`config.mk`:
```
export PLATFORM = asap7
export DESIGN_NAME = zeroriscy_d_sram_ctrl_flat
export DESIGN_NICKNAME = d
export VERILOG_FILES = /design/src/rtl/zeroriscy_d_sram_pkg.sv /design/src/rtl/zeroriscy_d_sram_ctrl_if.sv /design/src/rtl/zeroriscy_d_sram_rr_arb.sv /design/src/rtl/zeroriscy_d_sram_ctrl.sv /design/src/flat_wrapper.sv
export SDC_FILE = /design/constraint.sdc
export NUM_CORES = 1
export LEC_CHECK = 0
export ABC_CLOCK_PERIOD_IN_PS = 840
export BUFFER_PORTS_ARGS = -buffer_cell BUFx2_ASAP7_75t_R
export CORE_AREA = 1 1 32.1 32.3
export CORNER = TC
export CTS_CLUSTER_SIZE = 8
export DETAILED_ROUTE_END_ITERATION = 10
export DIE_AREA = 0 0 33.1 33.3
export GPL_TIMING_DRIVEN = 0
export PLACE_DENSITY = 0.65
export SLEW_MARGIN = 20
export SYNTH_ARGS = -nofsm -noshare
export SYNTH_HDL_FRONTEND = slang
export SYNTH_SLANG_ARGS = --single-unit
export TNS_END_PERCENT = 1
```
`constraint.sdc`:
```
# times in ps, capacitances in fF
create_clock -name clk -period 840 [get_ports clk]
set_input_delay 42 -clock clk [delete_from_list [all_inputs] [get_ports clk]]
set_output_delay 42 -clock clk [all_outputs]
set_load 2 [all_outputs]
```
`src/rtl/zeroriscy_d_sram_pkg.sv`:
```
// Shared types and helpers for the zero-riscy data SRAM controller.
//   state_e        : controller FSM states
//   N_BANK/ROW_W   : SRAM geometry (8 banks x 4K rows x 32b)
//   bank_of/row_of : split a 15-bit word address into bank and row
//   lowest_onehot  : one-hot of the lowest set bit of a bank mask
package zeroriscy_d_sram_pkg;

    localparam int N_BANK  = 8;
    localparam int ROW_W   = 12;
    localparam int WORD_W  = 32;
    localparam int LINE_W  = N_BANK * WORD_W;
    localparam int WADDR_W = 15;

    typedef enum logic [0:0] {
        IDLE   = 1'b0,
        ACC_WR = 1'b1
    } state_e;

    function automatic logic [2:0] bank_of(input logic [WADDR_W-1:0] w);
        return 3'(w & WADDR_W'(N_BANK - 1));
    endfunction

    function automatic logic [ROW_W-1:0] row_of(input logic [WADDR_W-1:0] w);
        return ROW_W'(w >> 3);
    endfunction

    function automatic logic [N_BANK-1:0] lowest_onehot(input logic [N_BANK-1:0] m);
        return m & (~m + 1'b1);
    endfunction

endpackage

```
`src/rtl/zeroriscy_d_sram_ctrl_if.sv`:
```
// Requester-side bus of the data SRAM controller: the zero-riscy LSU word
// port (data_*) and the accelerator line port (acc_*).
//   master : the requesters (core LSU + accelerator)
//   slave  : the controller
interface zeroriscy_d_sram_ctrl_if;
    import zeroriscy_d_sram_pkg::*;

    logic                data_req;
    logic                data_gnt;
    logic                data_rvalid;
    logic [31:0]         data_addr;
    logic                data_we;
    logic [3:0]          data_be;
    logic [WORD_W-1:0]   data_wdata;
    logic [WORD_W-1:0]   data_rdata;

    logic                acc_req;
    logic                acc_we;
    logic [ROW_W-1:0]    acc_row;
    logic [N_BANK-1:0]   acc_wmask;
    logic [LINE_W-1:0]   acc_wdata;
    logic                acc_gnt;
    logic                acc_rvalid;
    logic [LINE_W-1:0]   acc_rdata;

    modport master (
        output data_req, data_addr, data_we, data_be, data_wdata,
        output acc_req, acc_we, acc_row, acc_wmask, acc_wdata,
        input  data_gnt, data_rvalid, data_rdata,
        input  acc_gnt, acc_rvalid, acc_rdata
    );

    modport slave (
        input  data_req, data_addr, data_we, data_be, data_wdata,
        input  acc_req, acc_we, acc_row, acc_wmask, acc_wdata,
        output data_gnt, data_rvalid, data_rdata,
        output acc_gnt, acc_rvalid, acc_rdata
    );

endinterface

```
`src/rtl/zeroriscy_d_sram_rr_arb.sv`:
```
// Two-way arbiter between the core (req[0]) and the accelerator (req[1]).
//   clk, rst  : clock, synchronous active-high reset
//   req[1:0]  : requests
//   en        : arbitration allowed this cycle (grants forced low otherwise)
//   prio_core : 1 = core wins every conflict, 0 = round-robin
//   gnt[1:0]  : one-hot grant, combinational
module zeroriscy_d_sram_rr_arb (
    input  logic       clk,
    input  logic       rst,
    input  logic [1:0] req,
    input  logic       en,
    input  logic       prio_core,
    output logic [1:0] gnt
);

    // Set when the accelerator was granted last, so the core wins the next tie.
    logic prefer_core_q;

    always_comb begin
        gnt = 2'b00;
        if (en) begin
            if (req[0] && (!req[1] || prio_core || prefer_core_q)) begin
                gnt = 2'b01;
            end else if (req[1]) begin
                gnt = 2'b10;
            end
        end
    end

    always_ff @(posedge clk) begin
        if (rst) begin
            prefer_core_q <= 1'b1;
        end else if (gnt[0]) begin
            prefer_core_q <= 1'b0;
        end else if (gnt[1]) begin
            prefer_core_q <= 1'b1;
        end
    end

endmodule

```
`src/rtl/zeroriscy_d_sram_ctrl.sv`:
```
// Arbiter/controller for the 8-bank x 4K x 32b byte-enabled data SRAM, shared
// between the zero-riscy LSU word port and an accelerator line port.
//   clk, rst   : clock, synchronous active-high reset
//   bus        : core + accelerator requester bus (slave side)
//   sram_addr  : SRAM row
//   sram_cs    : per-bank chip selects
//   sram_we    : write strobe
//   sram_be    : byte enables
//   sram_din   : write data (same word to every selected bank)
//   sram_dout  : registered 256b read data, bank i at [32*(7-i)+:32]
//
// state  | meaning
// IDLE   | arbitrate; core ops and acc line reads issue in one cycle
// ACC_WR | acc masked line write, one bank per cycle lowest first; atomic
module zeroriscy_d_sram_ctrl #(
    parameter int ROW_W     = 12,
    parameter int N_BANK    = 8,
    parameter bit CORE_PRIO = 1'b0
) (
    input  logic                  clk,
    input  logic                  rst,
    zeroriscy_d_sram_ctrl_if.slave bus,
    output logic [ROW_W-1:0]      sram_addr,
    output logic [N_BANK-1:0]     sram_cs,
    output logic                  sram_we,
    output logic [3:0]            sram_be,
    output logic [31:0]           sram_din,
    input  logic [N_BANK*32-1:0]  sram_dout
);
    import zeroriscy_d_sram_pkg::*;

    state_e               state_q, state_d;
    logic [N_BANK-1:0]    mask_q, mask_d;
    logic [ROW_W-1:0]     row_q;
    logic [N_BANK*32-1:0] wdata_q;
    logic [N_BANK-1:0]    burst_sel;

    logic [1:0]           arb_gnt;
    logic                 arb_en;
    logic                 core_go, acc_rd_go, acc_wr_go, burst_done;

    logic                 core_rvalid_q, core_rd_q;
    logic [2:0]           core_bank_q;
    logic                 acc_rvalid_q, acc_rd_q;

    // Only byte address bits [16:2] select a word; the rest alias.
    logic [WADDR_W-1:0]   waddr;
    logic                 unused_addr;
    assign waddr       = bus.data_addr[16:2];
    assign unused_addr = ^{bus.data_addr[31:17], bus.data_addr[1:0]};

    // Reset also blocks grants so nothing issues while it is held.
    assign arb_en = !rst && (state_q == IDLE);

    zeroriscy_d_sram_rr_arb u_arb (
        .clk       (clk),
        .rst       (rst),
        .req       ({bus.acc_req, bus.data_req}),
        .en        (arb_en),
        .prio_core (CORE_PRIO),
        .gnt       (arb_gnt)
    );

    assign core_go   = arb_gnt[0];
    assign acc_rd_go = arb_gnt[1] && !bus.acc_we;
    assign acc_wr_go = arb_gnt[1] &&  bus.acc_we;

    assign bus.data_gnt = arb_gnt[0];
    assign bus.acc_gnt  = arb_gnt[1];

    assign burst_sel = lowest_onehot(mask_q);

    always_comb begin
        state_d    = state_q;
        mask_d     = mask_q;
        burst_done = 1'b0;
        sram_addr  = '0;
        sram_cs    = '0;
        sram_we    = 1'b0;
        sram_be    = 4'h0;
        sram_din   = '0;
        case (state_q)
            IDLE: begin
                if (core_go) begin
                    sram_addr                = row_of(waddr);
                    sram_cs[bank_of(waddr)]  = 1'b1;
                    sram_we                  = bus.data_we;
                    sram_be                  = bus.data_be;
                    sram_din                 = bus.data_wdata;
                end else if (acc_rd_go) begin
                    sram_addr = bus.acc_row;
                    sram_cs   = '1;
                end else if (acc_wr_go) begin
                    // Operands are latched this cycle; the first write is next cycle.
                    state_d = ACC_WR;
                end
            end
            ACC_WR: begin
                // A reset mid-burst must not let one more word slip out.
                if (!rst) begin
                    if (|mask_q) begin
                        sram_addr = row_q;
                        sram_cs   = burst_sel;
                        sram_we   = 1'b1;
                        sram_be   = 4'hF;
                        for (int i = 0; i < N_BANK; i++) begin
                            if (burst_sel[i]) begin
                                sram_din = wdata_q[32*(N_BANK-1-i) +: 32];
                            end
                        end
                    end
                    mask_d = mask_q & ~burst_sel;
                    if (mask_d == '0) begin
                        state_d    = IDLE;
                        burst_done = 1'b1;
                    end
                end
            end
            default: state_d = IDLE;
        endcase
    end

    always_ff @(posedge clk) begin
        if (rst) begin
            state_q       <= IDLE;
            mask_q        <= '0;
            row_q         <= '0;
            wdata_q       <= '0;
            core_rvalid_q <= 1'b0;
            core_rd_q     <= 1'b0;
            core_bank_q   <= '0;
            acc_rvalid_q  <= 1'b0;
            acc_rd_q      <= 1'b0;
        end else begin
            state_q <= state_d;
            if (acc_wr_go) begin
                mask_q  <= bus.acc_wmask;
                row_q   <= bus.acc_row;
                wdata_q <= bus.acc_wdata;
            end else begin
                mask_q <= mask_d;
            end
            core_rvalid_q <= core_go;
            core_rd_q     <= core_go && !bus.data_we;
            if (core_go) begin
                core_bank_q <= bank_of(waddr);
            end
            acc_rvalid_q <= acc_rd_go || burst_done;
            acc_rd_q     <= acc_rd_go;
        end
    end

    assign bus.data_rvalid = core_rvalid_q;
    assign bus.acc_rvalid  = acc_rvalid_q;
    assign bus.acc_rdata   = acc_rd_q ? sram_dout : '0;

    always_comb begin
        bus.data_rdata = '0;
        if (core_rvalid_q && core_rd_q) begin
            bus.data_rdata = sram_dout[32*(N_BANK-1-int'(core_bank_q)) +: 32];
        end
    end

endmodule

```
`src/flat_wrapper.sv`:
```
// flat-port wrapper written by rule: the top's interface ports become plain ports
module zeroriscy_d_sram_ctrl_flat import zeroriscy_d_sram_pkg::*;
#(
    parameter int ROW_W     = 12,
    parameter int N_BANK    = 8,
    parameter bit CORE_PRIO = 1'b0
)
  (clk, rst, sram_addr, sram_cs, sram_we, sram_be, sram_din, sram_dout, bus_data_req, bus_data_addr, bus_data_we, bus_data_be, bus_data_wdata, bus_acc_req, bus_acc_we, bus_acc_row, bus_acc_wmask, bus_acc_wdata, bus_data_gnt, bus_data_rvalid, bus_data_rdata, bus_acc_gnt, bus_acc_rvalid, bus_acc_rdata);
  zeroriscy_d_sram_ctrl_if bus_i ();
  input  logic clk;
  input  logic rst;
  output logic [ROW_W-1:0] sram_addr;
  output logic [N_BANK-1:0] sram_cs;
  output logic sram_we;
  output logic [3:0] sram_be;
  output logic [31:0] sram_din;
  input  logic [N_BANK*32-1:0] sram_dout;
  input wire logic [$bits(bus_i.data_req)-1:0] bus_data_req;
  input wire logic [$bits(bus_i.data_addr)-1:0] bus_data_addr;
  input wire logic [$bits(bus_i.data_we)-1:0] bus_data_we;
  input wire logic [$bits(bus_i.data_be)-1:0] bus_data_be;
  input wire logic [$bits(bus_i.data_wdata)-1:0] bus_data_wdata;
  input wire logic [$bits(bus_i.acc_req)-1:0] bus_acc_req;
  input wire logic [$bits(bus_i.acc_we)-1:0] bus_acc_we;
  input wire logic [$bits(bus_i.acc_row)-1:0] bus_acc_row;
  input wire logic [$bits(bus_i.acc_wmask)-1:0] bus_acc_wmask;
  input wire logic [$bits(bus_i.acc_wdata)-1:0] bus_acc_wdata;
  output wire logic [$bits(bus_i.data_gnt)-1:0] bus_data_gnt;
  output wire logic [$bits(bus_i.data_rvalid)-1:0] bus_data_rvalid;
  output wire logic [$bits(bus_i.data_rdata)-1:0] bus_data_rdata;
  output wire logic [$bits(bus_i.acc_gnt)-1:0] bus_acc_gnt;
  output wire logic [$bits(bus_i.acc_rvalid)-1:0] bus_acc_rvalid;
  output wire logic [$bits(bus_i.acc_rdata)-1:0] bus_acc_rdata;
  assign bus_i.data_req = bus_data_req;
  assign bus_i.data_addr = bus_data_addr;
  assign bus_i.data_we = bus_data_we;
  assign bus_i.data_be = bus_data_be;
  assign bus_i.data_wdata = bus_data_wdata;
  assign bus_i.acc_req = bus_acc_req;
  assign bus_i.acc_we = bus_acc_we;
  assign bus_i.acc_row = bus_acc_row;
  assign bus_i.acc_wmask = bus_acc_wmask;
  assign bus_i.acc_wdata = bus_acc_wdata;
  assign bus_data_gnt = bus_i.data_gnt;
  assign bus_data_rvalid = bus_i.data_rvalid;
  assign bus_data_rdata = bus_i.data_rdata;
  assign bus_acc_gnt = bus_i.acc_gnt;
  assign bus_acc_rvalid = bus_i.acc_rvalid;
  assign bus_acc_rdata = bus_i.acc_rdata;
  zeroriscy_d_sram_ctrl #(.ROW_W(ROW_W), .N_BANK(N_BANK), .CORE_PRIO(CORE_PRIO)) u_core (.clk(clk), .rst(rst), .bus(bus_i), .sram_addr(sram_addr), .sram_cs(sram_cs), .sram_we(sram_we), .sram_be(sram_be), .sram_din(sram_din), .sram_dout(sram_dout));
endmodule
```
Yosys cells after proc, flatten, opt, wreduce, memory -nomap -nowiden
Index checks and enable logic that the tools add are counted.
Cells by class
  mux-type cells: 49
  reductions and logical operators: 17
  bitwise operators: 5
  add/subtract/negate cells: 2
  order comparisons: 2
  shifts and indexed selects: 1
Operators by type and width (number)
  $mux 32: 12
  $mux 256: 1
  $shiftx 256x32->32: 1
  $pmux 32 s2: 1
  $mux 12: 4
  $mux 8: 6
  $pmux 12 s2: 1
  $and 8x8->8: 2
  $not 8->8: 2
  $pmux 8 s2: 1
  $mux 1: 13
  $mux 4: 3
  $add 8x1->8 const B: 1
  $logic_not 8->1: 1
  $pmux 4 s2: 1
  $reduce_or 8->1: 1
  $logic_and 1x1->1: 7
  $mux 2: 3
  $logic_not 1->1: 4
  $lt 3x4->1 const B: 1
  $pmux 1 s2: 2
  $reduce_bool 2->1: 2
  $sub 3x3->4 const A: 1
  $demux 1 s3: 1
  3 further kinds: 4
Storage, ports and cells
  output and inout port bits: 349
  register bits after elaboration: 285
  input bits: 606
  logic and storage cells: 86

Depth between registers and ports, before layout
Gate-level depths: netlist (run 1).
  depth in word-level cells: 14
  mapped depth: 9
  gate-level depth less buffers: 5

By module
From an unflattened synthesis (run 1), not the netlist that was laid out.
Second synthesis, totals
  cells, all modules: 2215
  area total of the unflattened synthesis: 264.540 µm²
By module, submodules not included
  zeroriscy_d_sram_ctrl: instances 1, area an instance 263.154 µm², cells an instance 2202
  zeroriscy_d_sram_rr_arb: instances 1, area an instance 1.385 µm², cells an instance 13

Worst setup path after synthesis (run 1)
OpenSTA, ideal clock, no wires.
  path kind: flip-flop to output port
  start: register u_core.mask_q[2]
  end: output sram_din[30]
  slack: 528.0 ps
  arrival time: 270.0 ps
  data required time: 798.0 ps
  path buffers: 3
  cell stages (with the launch flop): 9
  cells stage by stage: DFFHQNx1 > BUFx4f > NAND2x1 > OR4x1 > BUFx3 > BUFx4f > OA222x2 > OA211x2 > OAI21x1
On the way
  longest elaborated chain between the ends: 12
  elaborated cells on any way between the ends: 13
  classes of those cells: add/sub: 1; mux: 9; bitwise: 2; reduce/logical: 1
RTL lines
  start: declaration: RTL line zeroriscy_d_sram_ctrl.sv:33  | logic [N_BANK-1:0] mask_q, mask_d;
  start signal: assignment: RTL line zeroriscy_d_sram_ctrl.sv:137  | mask_q <= bus.acc_wmask;
  start signal: assignment: RTL line zeroriscy_d_sram_ctrl.sv:141  | mask_q <= mask_d;
  $not 8->8: RTL line zeroriscy_d_sram_pkg.sv:28  | return m & (~m + 1'b1);
  $add 8x1->8: RTL line zeroriscy_d_sram_pkg.sv:28
  $and 8x8->8: RTL line zeroriscy_d_sram_pkg.sv:28
  $mux 32 (6 in a row): RTL line zeroriscy_d_sram_ctrl.sv:107  | if (burst_sel[i]) begin
  $mux 32 (*): RTL line zeroriscy_d_sram_ctrl.sv:101  | if (|mask_q) begin
  $mux 32 (*): RTL line zeroriscy_d_sram_ctrl.sv:100  | if (!rst) begin
  $pmux 32 s2 (*): RTL line zeroriscy_d_sram_ctrl.sv:82  | case (state_q)
  end: declaration: RTL line flat_wrapper.sv:16  | output logic [31:0] sram_din;
Mark *: on every way between the ends. The rest lies on a longest branch, timed or not.

Final worst setup path (run 1)
  start: register u_core.mask_q[2]
  end: output sram_din[21]
Same word-level chain as after synthesis.

==> flow_results.org, run 1 <==
** Outcome
- The run finished with clean final reports.

** Timing
- Ratio of final minimum period to clock period :: 0.590
- Timing would allow up to 2020 MHz.
- Setup total negative slack on the finished layout was measured at 0 ps.
- On the final layout, the worst clock skew is 10.8 ps.
- On the final layout, the worst hold slack is 3.31 ps.
- Final critical delay including setup and external delays :: 495 ps
- The count of endpoints failing hold in the final timing report was 0.
- Setup violations remaining at the end of the flow were counted as 0.
- Actual transition at the worst max-transition pin :: 114 ps
- The worst pin sits at a relative slew slack of 0.642.
- Slew Limit Fails :: 0
- Unrepaired setup endpoints after global routing :: false

** Layout
- The net count of the finished layout is 4411.
- The library cell used most frequently in the layout, excluding fill and tap cells, is BUFx2.
- Counting the fill cells in the layout gives slightly below 5000.
- End-of-flow core utilization :: 0.417
- In the final layout, the share of cells above drive strength 1 is 0.679.
- The top cell types in the final layout, fill and taps aside, are BUFx2, OA211x2, AND2x2.
- Synth-to-layout area growth :: 48.5%
- For this run, the number of standard cells in the final layout without fillers is 4095.
- Number of diodes added for antenna fixing :: 0

** Floorplan
- Row cnt :: 115
- The initial utilization of the core area, before any placement, comes to 0.281.
- The total area inside the core boundary comes to 964 µm².
- Floorplan die height :: 33.3 µm
- The die covers 1100 µm².
- The die is 33.1 µm wide.
- For this design the top-level I/O count stands at 955.

** Detailed routing
- For this block, wires on M2 add up to 4260 µm.
- Final routed DRC violation total :: 0
- Wires add up to about 15000 µm.
- Number of routed nets with antenna violations :: 0
- Amount of wire on M3 after detailed routing :: 7100 µm
- Count of TritonRoute iterations in the first routing pass :: 6
- Detailed-route via count :: 30400
- Post-detailed-route via-to-cell ratio :: 7.41
- Detailed router's first-iteration violation count :: around 680
- Routed length per instance :: 3.68 µm
- Wire segments on M4 add up to 1910 µm in the final route.

** Yosys
- For this run, the number of Yosys warnings is 1.
- The number of different library cells used by synthesis comes to 35.
- Total of flip-flops plus latches after synthesis :: ~290
- The synthesized netlist occupies a cell area of 271 µm².
- After technology mapping, the gate count stands at about 2300.
- Sequential fraction of the synthesis area :: 0.307
- After synthesis, the mean cell area works out to ~0.12 µm².
- Synth Net Count :: 2875

** Global routing
- The via count of the first global-routing pass came to 27400.
- Wire length of the first global-routing pass :: 20100 µm
- Entering global routing, the biggest net connects 13 pins.
- Leftover overflow at the end of global routing :: 0
- In the global route stage, overall resource usage came out at 0.157.

** CTS
- TritonCTS built the clock tree.
- Number of buffers created by CTS :: slightly above 40
- CTS saw 285 sinks.
- Max Root-Sink Buffers :: 3
- Clock insertion delay at the later pin of the skew report :: 96 ps
- H-tree levels :: 2
- The tree is rooted in a BUFx8.
- Reg clk slew, reported paths :: 11 ps

** Job
- Max-cap check violation count :: 0

** Pwr
- Internal power consumption :: 926 µW
- The share of total power dissipated in the clock network is 0.402.
- The design draws approximately 1.3 mW.
- The share of total power dissipated in sequential elements is 0.349.
- P_sw :: 356 µW
- Of the total power, the share spent switching nets is 0.277.
- Power per unit of standard cell area :: 3190 nW/µm²
- Max rail drop VDD :: 1.94 mV
- Leakage :: approximately 410 nW
- Combinational share of power :: 0.249

** Worst setup path
- Critical path peak fanout :: 10
- Data on the critical path is required at its endpoint by 798 ps.
- Nature of the critical path startpoint :: flop
- WS Path Type :: reg2out
- Data arrives at the worst endpoint at 453 ps.
- STA classifies the critical path endpoint as an output port.

** Placement
- Total half-perimeter wirelength after legalization and detailed placement :: around 13000 µm
- Number of instances in the placed design :: 3493
- Routability-driven placement finished with a final weighted congestion of 0.678.
- Port Buf Inserts :: 936

** Hold path
- The path class of the tightest hold or removal check is in2reg.
[stage by stage]
stage	area, µm²	worst slack, ps
after floorplan	271	528
after CTS	402	352
final	402	345
after global placement	347	455
after detailed placement	347	456
after global routing	402	340
[final timing paths]
kind | from | to | slack [ps] | cells past startpoint
hold reg to reg | u_core.wdata_q[105]$_SDFFE_PP0P_ | u_core.wdata_q[105]$_SDFFE_PP0P_ | 82 | 2
setup / recovery | u_core.mask_q[2]$_SDFFE_PP0P_ | sram_din[21] | 345 | 9
setup reg to reg | u_core.state_q$_SDFF_PP0_ | u_core.wdata_q[4]$_SDFFE_PP0P_ | 511 | 7
hold / removal | bus_data_addr[4] | u_core.core_bank_q[2]$_SDFFE_PP0P_ | 3 | 4
[final cells by class]
class,instances,area [µm²],share of cell area
Buffer,232,19.7,0.0491
Clock buffer,42,12.6,0.0314
Clock inverter,3,1.37,0.00341
Inverter,128,5.63,0.0140
Multi-Input combinational cell,1624,162,0.404
Sequential cell,285,83.1,0.207
Tap cell,288,8.40,0.0209
Timing Repair Buffer,1493,109,0.271
[flip-flops by register name (all words and copies together), names as in the netlist]
name                        cells
u_core.acc_rd_q                 1
u_core.wdata_q                256
u_core.bus.data_rvalid          1
u_core.core_bank_q              3
u_core.mask_q                   8
u_core.row_q                   12
u_core.core_rd_q                1
u_core.state_q                  1
u_core.u_arb.prefer_core_q      1
u_core.bus.acc_rvalid           1
[power groups by stage]
stage | Sequential, mW | Clock (mW) | Combinational [mW]
after floorplan | 0.454 | 0 | 0.166
after global placement | 0.456 | 0 | 0.269
after detailed placement | 0.456 | 0 | 0.270
after CTS | 0.447 | 0.515 | 0.316
after global routing | 0.448 | 0.530 | 0.330
final | 0.447 | 0.516 | 0.320
[cells in the mapped netlist]
cell type	instances	area [µm²]
AND2x2	366	32.0
AO32x1	8	0.933
OAI21x1	43	5.02
BUFx6f	21	3.06
AO22x2	10	1.46
OA21x2	8	0.816
OA222x2	5	0.875
AO221x1	5	0.729
OR4x1	29	2.96
BUFx2	193	14.1
BUFx5	1	0.117
OR2x2	31	2.71
AO22x1	44	5.77
OAI22x1	27	3.94
OR5x1	2	0.233
NAND2x1	309	27.0
BUFx3	8	0.700
AND3x1	14	1.22
NOR2x1	82	7.17
MAJx2	1	0.131
NAND2x2	1	0.146
AND4x1	1	0.102
AO222x2	12	2.10
BUFx12f	5	1.31
DFFHQNx1	285	83.1
INVx3	1	0.0729
AOI21x1	27	3.15
AOI22x1	1	0.146
OR3x1	40	3.50
BUFx4f	4	0.467
INVx1	127	5.55
NOR3x1	2	0.321
OA211x2	379	44.2
AND4x2	1	0.117
AO21x1	176	15.4
[layer usage]
| metal | track usage | vias up |
|---|---|---|
| M6 | 0.00222 | 6 |
| M5 | 0.112 | 18 |
| M4 | 0.0642 | 616 |
| M3 | 0.322 | 2712 |
| M1 | - | 10900 |
| M2 | 0.273 | 16100 |
| M7 | 0 | - |
[cells by family (layout without fill, tap and decap cells)]
logic type / count (synthesis) / in the layout / synth area share
compound gates: 745 / 745 / 0.312
fa+ha+maj: 1 / 1 / 0.000485
buf+inv: 360 / 1898 / 0.0937
flops: 285 / 285 / 0.307
simple gates: 878 / 878 / 0.286
[timing repair]
action | CTS | global route
hold endpoints to repair | 282 | 3
gates resized for setup | 0 | 0
hold buffers | 554 | 3
setup buffers | 0 | 0
[worst max-delay path, cell delays in order (launching register included)]
cell and delay, ps:
DFFHQNx1 56, BUFx4f 32, NAND2x1 27, OR2x2 26, BUFx2 27, BUFx2 49
AOI21x1 19, OR4x1 50, AO22x1 38, BUFx2 27
(Power assumes the default switching activity.)
==> run 2: changes to the inputs <==
ABC_CLOCK_PERIOD_IN_PS = 470   (was 840)
clock period = 470 ps   (was 840 ps; I/O delays follow)
==> flow_results.org, run 2 (synthesis gave the netlist of run 1 again) <==
** Floorplan
- Std-Cell Core Area :: 964 µm² (unchanged)
- Starting utilization of the core area :: 0.281 (unchanged)
- The floorplan die area came to 1100 µm² (unchanged).
- The number of core rows was 115 (unchanged).
- Horiz. Die Dim :: 33.1 µm (unchanged)
- The vertical die dimension is 33.3 µm (unchanged).
- Top-level I/O count :: 955 (unchanged)

** Detailed routing
- The sum of M4 wire segment lengths after detailed routing is 2060 µm (+8.1%).
- The routed length on M2 was 4190 µm (-1.5%).
- Number of routed nets with antenna violations :: 0 (unchanged)
- The total number of vias is 31900 (+5.1%).
- Post-detailed-route via-to-cell ratio :: 7.28 (-1.8%)
- Amount of wire on M3 after detailed routing :: 7370 µm (+3.8%)
- Routed length per instance :: 3.54 µm (-3.9%)
- Detailed-route wire length :: 15500 µm (+2.7%)
- Detailed router's first-iteration violation count :: 728 (+6.7%)
- Final routed DRC violation total :: 0 (unchanged)
- The number of search-and-repair iterations in the first detailed-routing pass came to 4 (-2).

** Placement
- The cell count after placement is 3493 (unchanged).
- Area post-placement :: 347 µm² (unchanged)
- Final weighted congestion of routability-driven global placement :: 0.678 (unchanged)
- The count of port buffers added during placement came to 936 (unchanged).
- Total half-perimeter wirelength after legalization and detailed placement :: 12900 µm (unchanged)

** Timing
- Hold WS :: 1.63 ps (-1.68 ps)
- Actual transition at the worst max-transition pin :: 111 ps (-3.39 ps)
- Fmax :: about 2100 MHz
- Setup violations, final :: 0 (unchanged)
- The max-slew violation count was 0 (unchanged).
- Hold Violations, Final :: 0 (unchanged)
- The worst slew margin relative to its limit is 0.653 (+0.0106).
- Layout Skew :: 10.3 ps (-0.431 ps)
- Final critical delay including setup and external delays :: about 470 ps
- Dividing the final minimum period by the clock period gives 0.998.

** Pwr
- The leakage power is 448 nW (+8.0%).
- The cell area power density came to 5520 nW/µm² (+73%).
- Total power :: 2.33 mW (+82%)
- The clock network fraction of design power came to 0.397 (-0.005).
- The net switching power figure is 650 µW (+83%).
- Sequential cell fraction of total power :: 0.343 (-0.006)
- The combinational cell fraction of total power was 0.260 (+0.011).
- The internal power summed over all cells came to 1.68 mW (+81%).
- The highest ir drop seen on vdd was 3.50 mV (+81%).
- Sw frac :: 0.279 (+0.00146)

** Worst setup path
- WS Path Type :: reg2out
- The required time of the worst setup path is 447 ps (-352 ps).
- STA classifies the critical path startpoint as a flop.
- Critical path peak fanout :: 10 (unchanged)
- Critical path arrival :: 446 ps (-8 ps)
- Endpoint kind of the worst setup timing path :: output port

** Global routing
- The total congestion overflow came to 0 (unchanged).
- Highest-utilization routing layer at the global route stage :: M3
- Maximum number of pins on one net before global-route repair :: 13 (unchanged)
- The global-route total usage across every layer is 0.159 (+0.00237).
- The wire length of the first global-routing pass is 20400 µm (+1.7%).
- Vias in the first global route :: 28200 (+3.1%)
- M2 usage in global routing :: 0.271 (-0.00236)
- Global Route M4 Usage :: 0.0705 (+0.00627)
- M3 GRT Util :: 0.328 (+0.00650)

** CTS
- Clock insertion delay at the later pin of the skew report :: 96 ps (about the same)
- Count of clock tree sinks :: 285 (unchanged)
- The number of buffers inserted by post-CTS setup repair is 0 (unchanged).
- The tree is rooted in a BUFx8.
- Reg clk slew, reported paths :: 11 ps (about the same)
- Max Root-Sink Buffers :: 3 (unchanged)
- TritonCTS clock tree :: done
- Number of buffers created by CTS :: 41 (unchanged)
- H-tree levels :: 2 (unchanged)

** Layout
- More flip-flops sit in one register than any other, and that register is u_core.wdata_q.
- Number of diodes added for antenna fixing :: 0 (unchanged)
- Biggest registers after layout :: u_core.wdata_q: 256 flops, u_core.row_q: 12 flops, u_core.mask_q: 8 flops
- Number of flip-flops under the largest register name :: 256 (unchanged)
- Post-route insts no fill :: 4379 (+6.9%)
- The share of post-route cells with drive strength above 1 came to 0.702 (+0.0228).
- The area growth from synthesis to layout is 56.2%.
- Leaving out fill and tap cells, the most frequent cells in the layout are BUFx2, OA211x2, AND2x2.
- The library cell used most frequently in the layout, excluding fill and tap cells, is BUFx2.
- The post-layout net count came to 4695 (+6.4%).
- Finished Cell Area :: 423 µm² (+5.2%)

** Outcome
- Outcome :: completed

** Job
- Max-cap check violation count :: 0 (unchanged)

** Hold path
- Worst min path class :: in2reg
==> run 2: cell count changes in the layout (fill, tap and decap cells not counted), sizes merged <==
cell  before   now
BUF     1767  2051
==> run 2: repair_timing <==
item / 4_1_cts / 5_1_grt
hold endpoints to repair: 284 / 49
gates resized for setup: 0 / 9
hold buffers: 708 / 134
setup endpoints to repair: 0 / 21
==> run 2: final timing paths <==
check                                                   start                                 to  slack (ps)  depth (start not counted)
worst max-delay path            u_core.mask_q[2]$_SDFFE_PP0P_                       sram_din[21]         0.7                          9
worst min register to register      u_core.state_q$_SDFF_PP0_          u_core.state_q$_SDFF_PP0_          89                          2
worst min-delay path                                      rst  u_core.bus.data_rvalid$_SDFF_PP0_           2                          5
worst max register to register      u_core.state_q$_SDFF_PP0_     u_core.wdata_q[3]$_SDFFE_PP0P_         124                          8
==> run 2: final cells by class <==
class                   count  area [µm²]
plain buffers             231        19.8
multi-input cells        1624         162
well taps                 288        8.40
clock inverters             3        1.37
clock buffers              42        12.6
repair buffers           1778         130
inverters                 128        5.63
flip-flops and latches    285        83.1
fillers                  4893         541
==> run 2: stage by stage <==
stage,util,setup TNS (ps),setup WS [ps]
6_report,0.438,0,0.736
5_1_grt,0.438,-0.855,-0.855
4_1_cts,0.428,0,0.445
3_5_place_dp,0.360,0,104
3_3_place_gp,0.360,0,104
2_1_floorplan,-,0,177
==> run 2: worst max-delay path: stages (launching register included) <==
cell and delay [ps]:
DFFHQNx1 56, BUFx4f 32, NAND2x1 27, OR2x2 26
BUFx2 27, BUFx3 39, AOI21x1 16, OR4x1 51
AO22x1 39, BUFx2 27
==> run 2: routing by layer <==
layer	share of wire	vias to the layer above
M2	0.27	16700
M7	0.00052	-
M4	0.13	660
M5	0.12	22
M6	0.0018	8
M1	-	11500
M3	0.48	3018
==> run 2: power by group through the flow <==
| stage | clock network (mW) | registers, mW | logic [mW] |
|---|---|---|---|
| after global routing | 0.948 | 0.801 | 0.626 |
| final | 0.925 | 0.800 | 0.607 |
| after detailed placement | 0 | 0.815 | 0.482 |
| after floorplan | 0 | 0.812 | 0.297 |
| after global placement | 0 | 0.815 | 0.481 |
| after CTS | 0.920 | 0.799 | 0.579 |
==> run 3: changes to the inputs <==
ABC_CLOCK_PERIOD_IN_PS = 450   (was 470)
HOLD_SLACK_MARGIN = 3.0   (was default)
clock period = 450 ps   (was 470 ps; I/O delays follow)
==> flow_results.org, run 3 (synthesis gave the netlist of run 1 again) <==
** Outcome
- Outcome :: complete, but fails checks
- Failing checks :: negative setup slack

** Hold path
- In this run the worst hold path is classified as in2reg.

** Detailed routing
- Routed length per instance :: 3.53 µm (-0.37%)
- Detailed-route wire length :: 15500 µm (-0.16%)
- The count of antenna-violating nets left after detailed routing came to 0 (unchanged).
- Count of TritonRoute iterations in the first routing pass :: 4 (unchanged)
- Post-detailed-route via-to-cell ratio :: 7.27 (-0.17%)
- The total number of vias is 31900 (+0.034%).
- Final routed DRC violation total :: 0 (unchanged)
- The count of routing violations after the opening detailed-route iteration is 554 (-24%).

** Floorplan
- Horiz. Die Dim :: 33.1 µm (unchanged)
- The vertical die dimension came to 33.3 µm (unchanged).
- Std-Cell Core Area :: 964 µm² (unchanged)
- Die footprint :: 1100 µm² (unchanged)
- Row cnt :: 115 (unchanged)
- Top-level I/O count :: 955 (unchanged)
- The initial core utilization was 0.281 (unchanged).

** Pwr
- The leakage power came to 450 nW (+0.30%).
- The highest ir drop seen on vdd was 3.67 mV (+4.8%).
- Power per unit of standard cell area :: 5750 nW/µm² (+4.3%)

** Layout
- Combined area of the multi-input logic cells :: 162 µm² (about the same)
- From synthesis to final layout, the design area changed by 56.5%.
- Commonest non-fill, non-tap cell in the layout :: BUFx2
- Finished Cell Area :: 424 µm² (+0.21%)
- Top library cells by usage in the layout, fill and taps aside :: BUFx2, OA211x2, AND2x2
- In the final layout, the registers with the most flip-flops are u_core.wdata_q: 256 flops, u_core.row_q: 12 flops, u_core.mask_q: 8 flops.
- The area occupied by registers was 83.1 µm² (unchanged).
- Number of fill cells :: 4900 (+0.14%)
- The number of flip-flops under the largest register name was 256 (unchanged).
- The register with the most flip-flops in the final layout is u_core.wdata_q.
- Fraction of final layout cells with drive strength greater than 1 :: 0.703 (+0.00114)
- Number of diodes added for antenna fixing :: 0 (unchanged)
- The post-layout net count is 4704 (+0.19%).
- Post-route insts no fill :: 4388 (+0.21%)

** Placement
- Total half-perimeter wirelength after legalization and detailed placement :: 12900 µm (unchanged)
- Number of instances in the placed design :: 3493 (unchanged)
- The count of port buffers added during placement is 936 (unchanged).
- The total cell area at the placement stage was 347 µm² (unchanged).
- The routability congestion estimate came to 0.678 (unchanged).

** Worst setup path
- STA classifies the critical path endpoint as an output port.
- Walking the worst path, the cells encountered are BUFx4f > NAND2x1 > OR2x2 > BUFx2 > BUFx3 > AOI21x1 > OR4x1 > AO22x1 > BUFx2.
- Nature of the critical path startpoint :: flop
- The critical path is of the reg2out type.
- The signal arrival time at the worst endpoint is 438 ps (-8 ps).
- The count of buffer and inverter cells on the critical path is 4 (unchanged).
- The required time of the worst setup path is 428 ps (-19 ps).
- Cell with the largest stage delay on the worst path :: DFFHQNx1
- By instance count, the cell type seen most on the critical path is BUFx2.
- Critical path peak fanout :: 10 (unchanged)
- Stage delay of the slowest cell on the critical path :: 56 ps (about the same)
- Cell family with the largest share of critical-path delay :: buffers and inverters

** CTS
- The clock-pin slew on the worst setup and hold paths is 11 ps (about the same).
- In this run the clock root is driven by a BUFx8.
- Max Root-Sink Buffers :: 3 (unchanged)
- Clock insertion delay at the later pin of the skew report :: 98 ps (+2 ps)
- TritonCTS built the clock tree.
- The level count of the clock H-tree came to 2 (unchanged).
- The number of sinks handled by clock tree synthesis is 285 (unchanged).
- Number of buffers created by CTS :: 41 (unchanged)

** Timing
- The count of endpoints failing hold in the final timing report is 0 (unchanged).
- The clock skew was 12.5 ps (+2.20 ps).
- Final critical delay including setup and external delays :: between 400 and 500 ps
- Setup repair after global routing could not meet its margin everywhere.
- Fmax :: 2170 MHz
- Final WS setup :: -10.3 ps (-11.0 ps)
- The final setup violation count is 11 (+11).
- The worst slew margin relative to its limit is 0.765 (+0.112).
- Actual transition at the worst max-transition pin :: 75.3 ps (-35.7 ps)
- Slew Limit Fails :: 0 (unchanged)
- Of the available clock period, the critical path in the final layout requires 1.02.

** Global routing
- The largest net degree at the start of global routing was 20 (+7).
- The via count of the first global-routing pass is 28200 (-0.071%).
- Total GRT Usage :: 0.159 (about the same)
- The wire length of the first global-routing pass was 20400 µm (about the same).
- Leftover overflow at the end of global routing :: 0 (unchanged)

** Job
- Max-cap check violation count :: 0 (unchanged)
## run 3: cell types whose count changed in the layout (fill, tap and decap cells not counted), sizes merged
cell / change
BUF: +9
## run 3: area by class of cell
class	count	area share
multi-input cells	1624	0.383
repair buffers	1787	0.308
flip-flops and latches	285	0.196
plain buffers	231	0.0470
clock buffers	42	0.0298
well taps	288	0.0198
inverters	128	0.0133
clock inverters	3	0.00324
## run 3: layer usage
metal,routed length (µm),track usage,vias up
M1,-,-,11500
M2,4150,0.271,16700
M3,7360,0.328,2970
M4,2110,0.0705,655
M5,1800,0.113,20
M6,31,0.00277,8
M7,8,0.000706,-
## run 3: per-stage QoR
stage / hold WS [ps] / setup TNS, ps / setup slack (ps) / util / total power, mW
after floorplan: 29.5 / 0 / 158 / - / 1.16
after global placement: 44.6 / 0 / 84.7 / 0.360 / 1.35
after detailed placement: 45.0 / 0 / 85.1 / 0.360 / 1.36
after CTS: -39.8 / -9.07 / -4.17 / 0.428 / 2.40
after global routing: 3.59 / -180 / -13.0 / 0.439 / 2.48
final: 5.80 / -51.7 / -10.3 / 0.439 / 2.44
## run 3: where the power goes
| group | total [mW] | switching (mW) | internal, mW |
|---|---|---|---|
| clock network | 0.966 | 0.363 | 0.603 |
| registers | 0.835 | 0.0264 | 0.809 |
| logic | 0.635 | 0.290 | 0.345 |
| total | 2.44 | 0.679 | 1.76 |
## run 3: what timing repair did
item / 4_1_cts / 5_1_grt
setup endpoints to repair: 30 / 47
resized for setup: 10 / 8
pin swaps: 1 / 1
hold buffers: 708 / 142
endpoints found under the hold margin: 284 / 54
setup buffers: 0 / 1
## run 3: path summary, 6_finish.rpt
check	slack (ps)	to	from	cells past startpoint
hold / removal	6	u_core.core_rd_q$_SDFF_PP0_	bus_data_we	6
setup reg to reg	103	u_core.wdata_q[4]$_SDFFE_PP0P_	u_core.state_q$_SDFF_PP0_	8
hold reg to reg	89	u_core.state_q$_SDFF_PP0_	u_core.state_q$_SDFF_PP0_	2
setup / recovery	-10	sram_din[0]	u_core.mask_q[2]$_SDFFE_PP0P_	9
## run 3: tightest hold or removal path: cells and delay by family
| family | cells | cell delay [ps] |
|---|---|---|
| AND/OR/NAND/NOR | 1 | 19 |
| buffers and inverters | 5 | 72 |
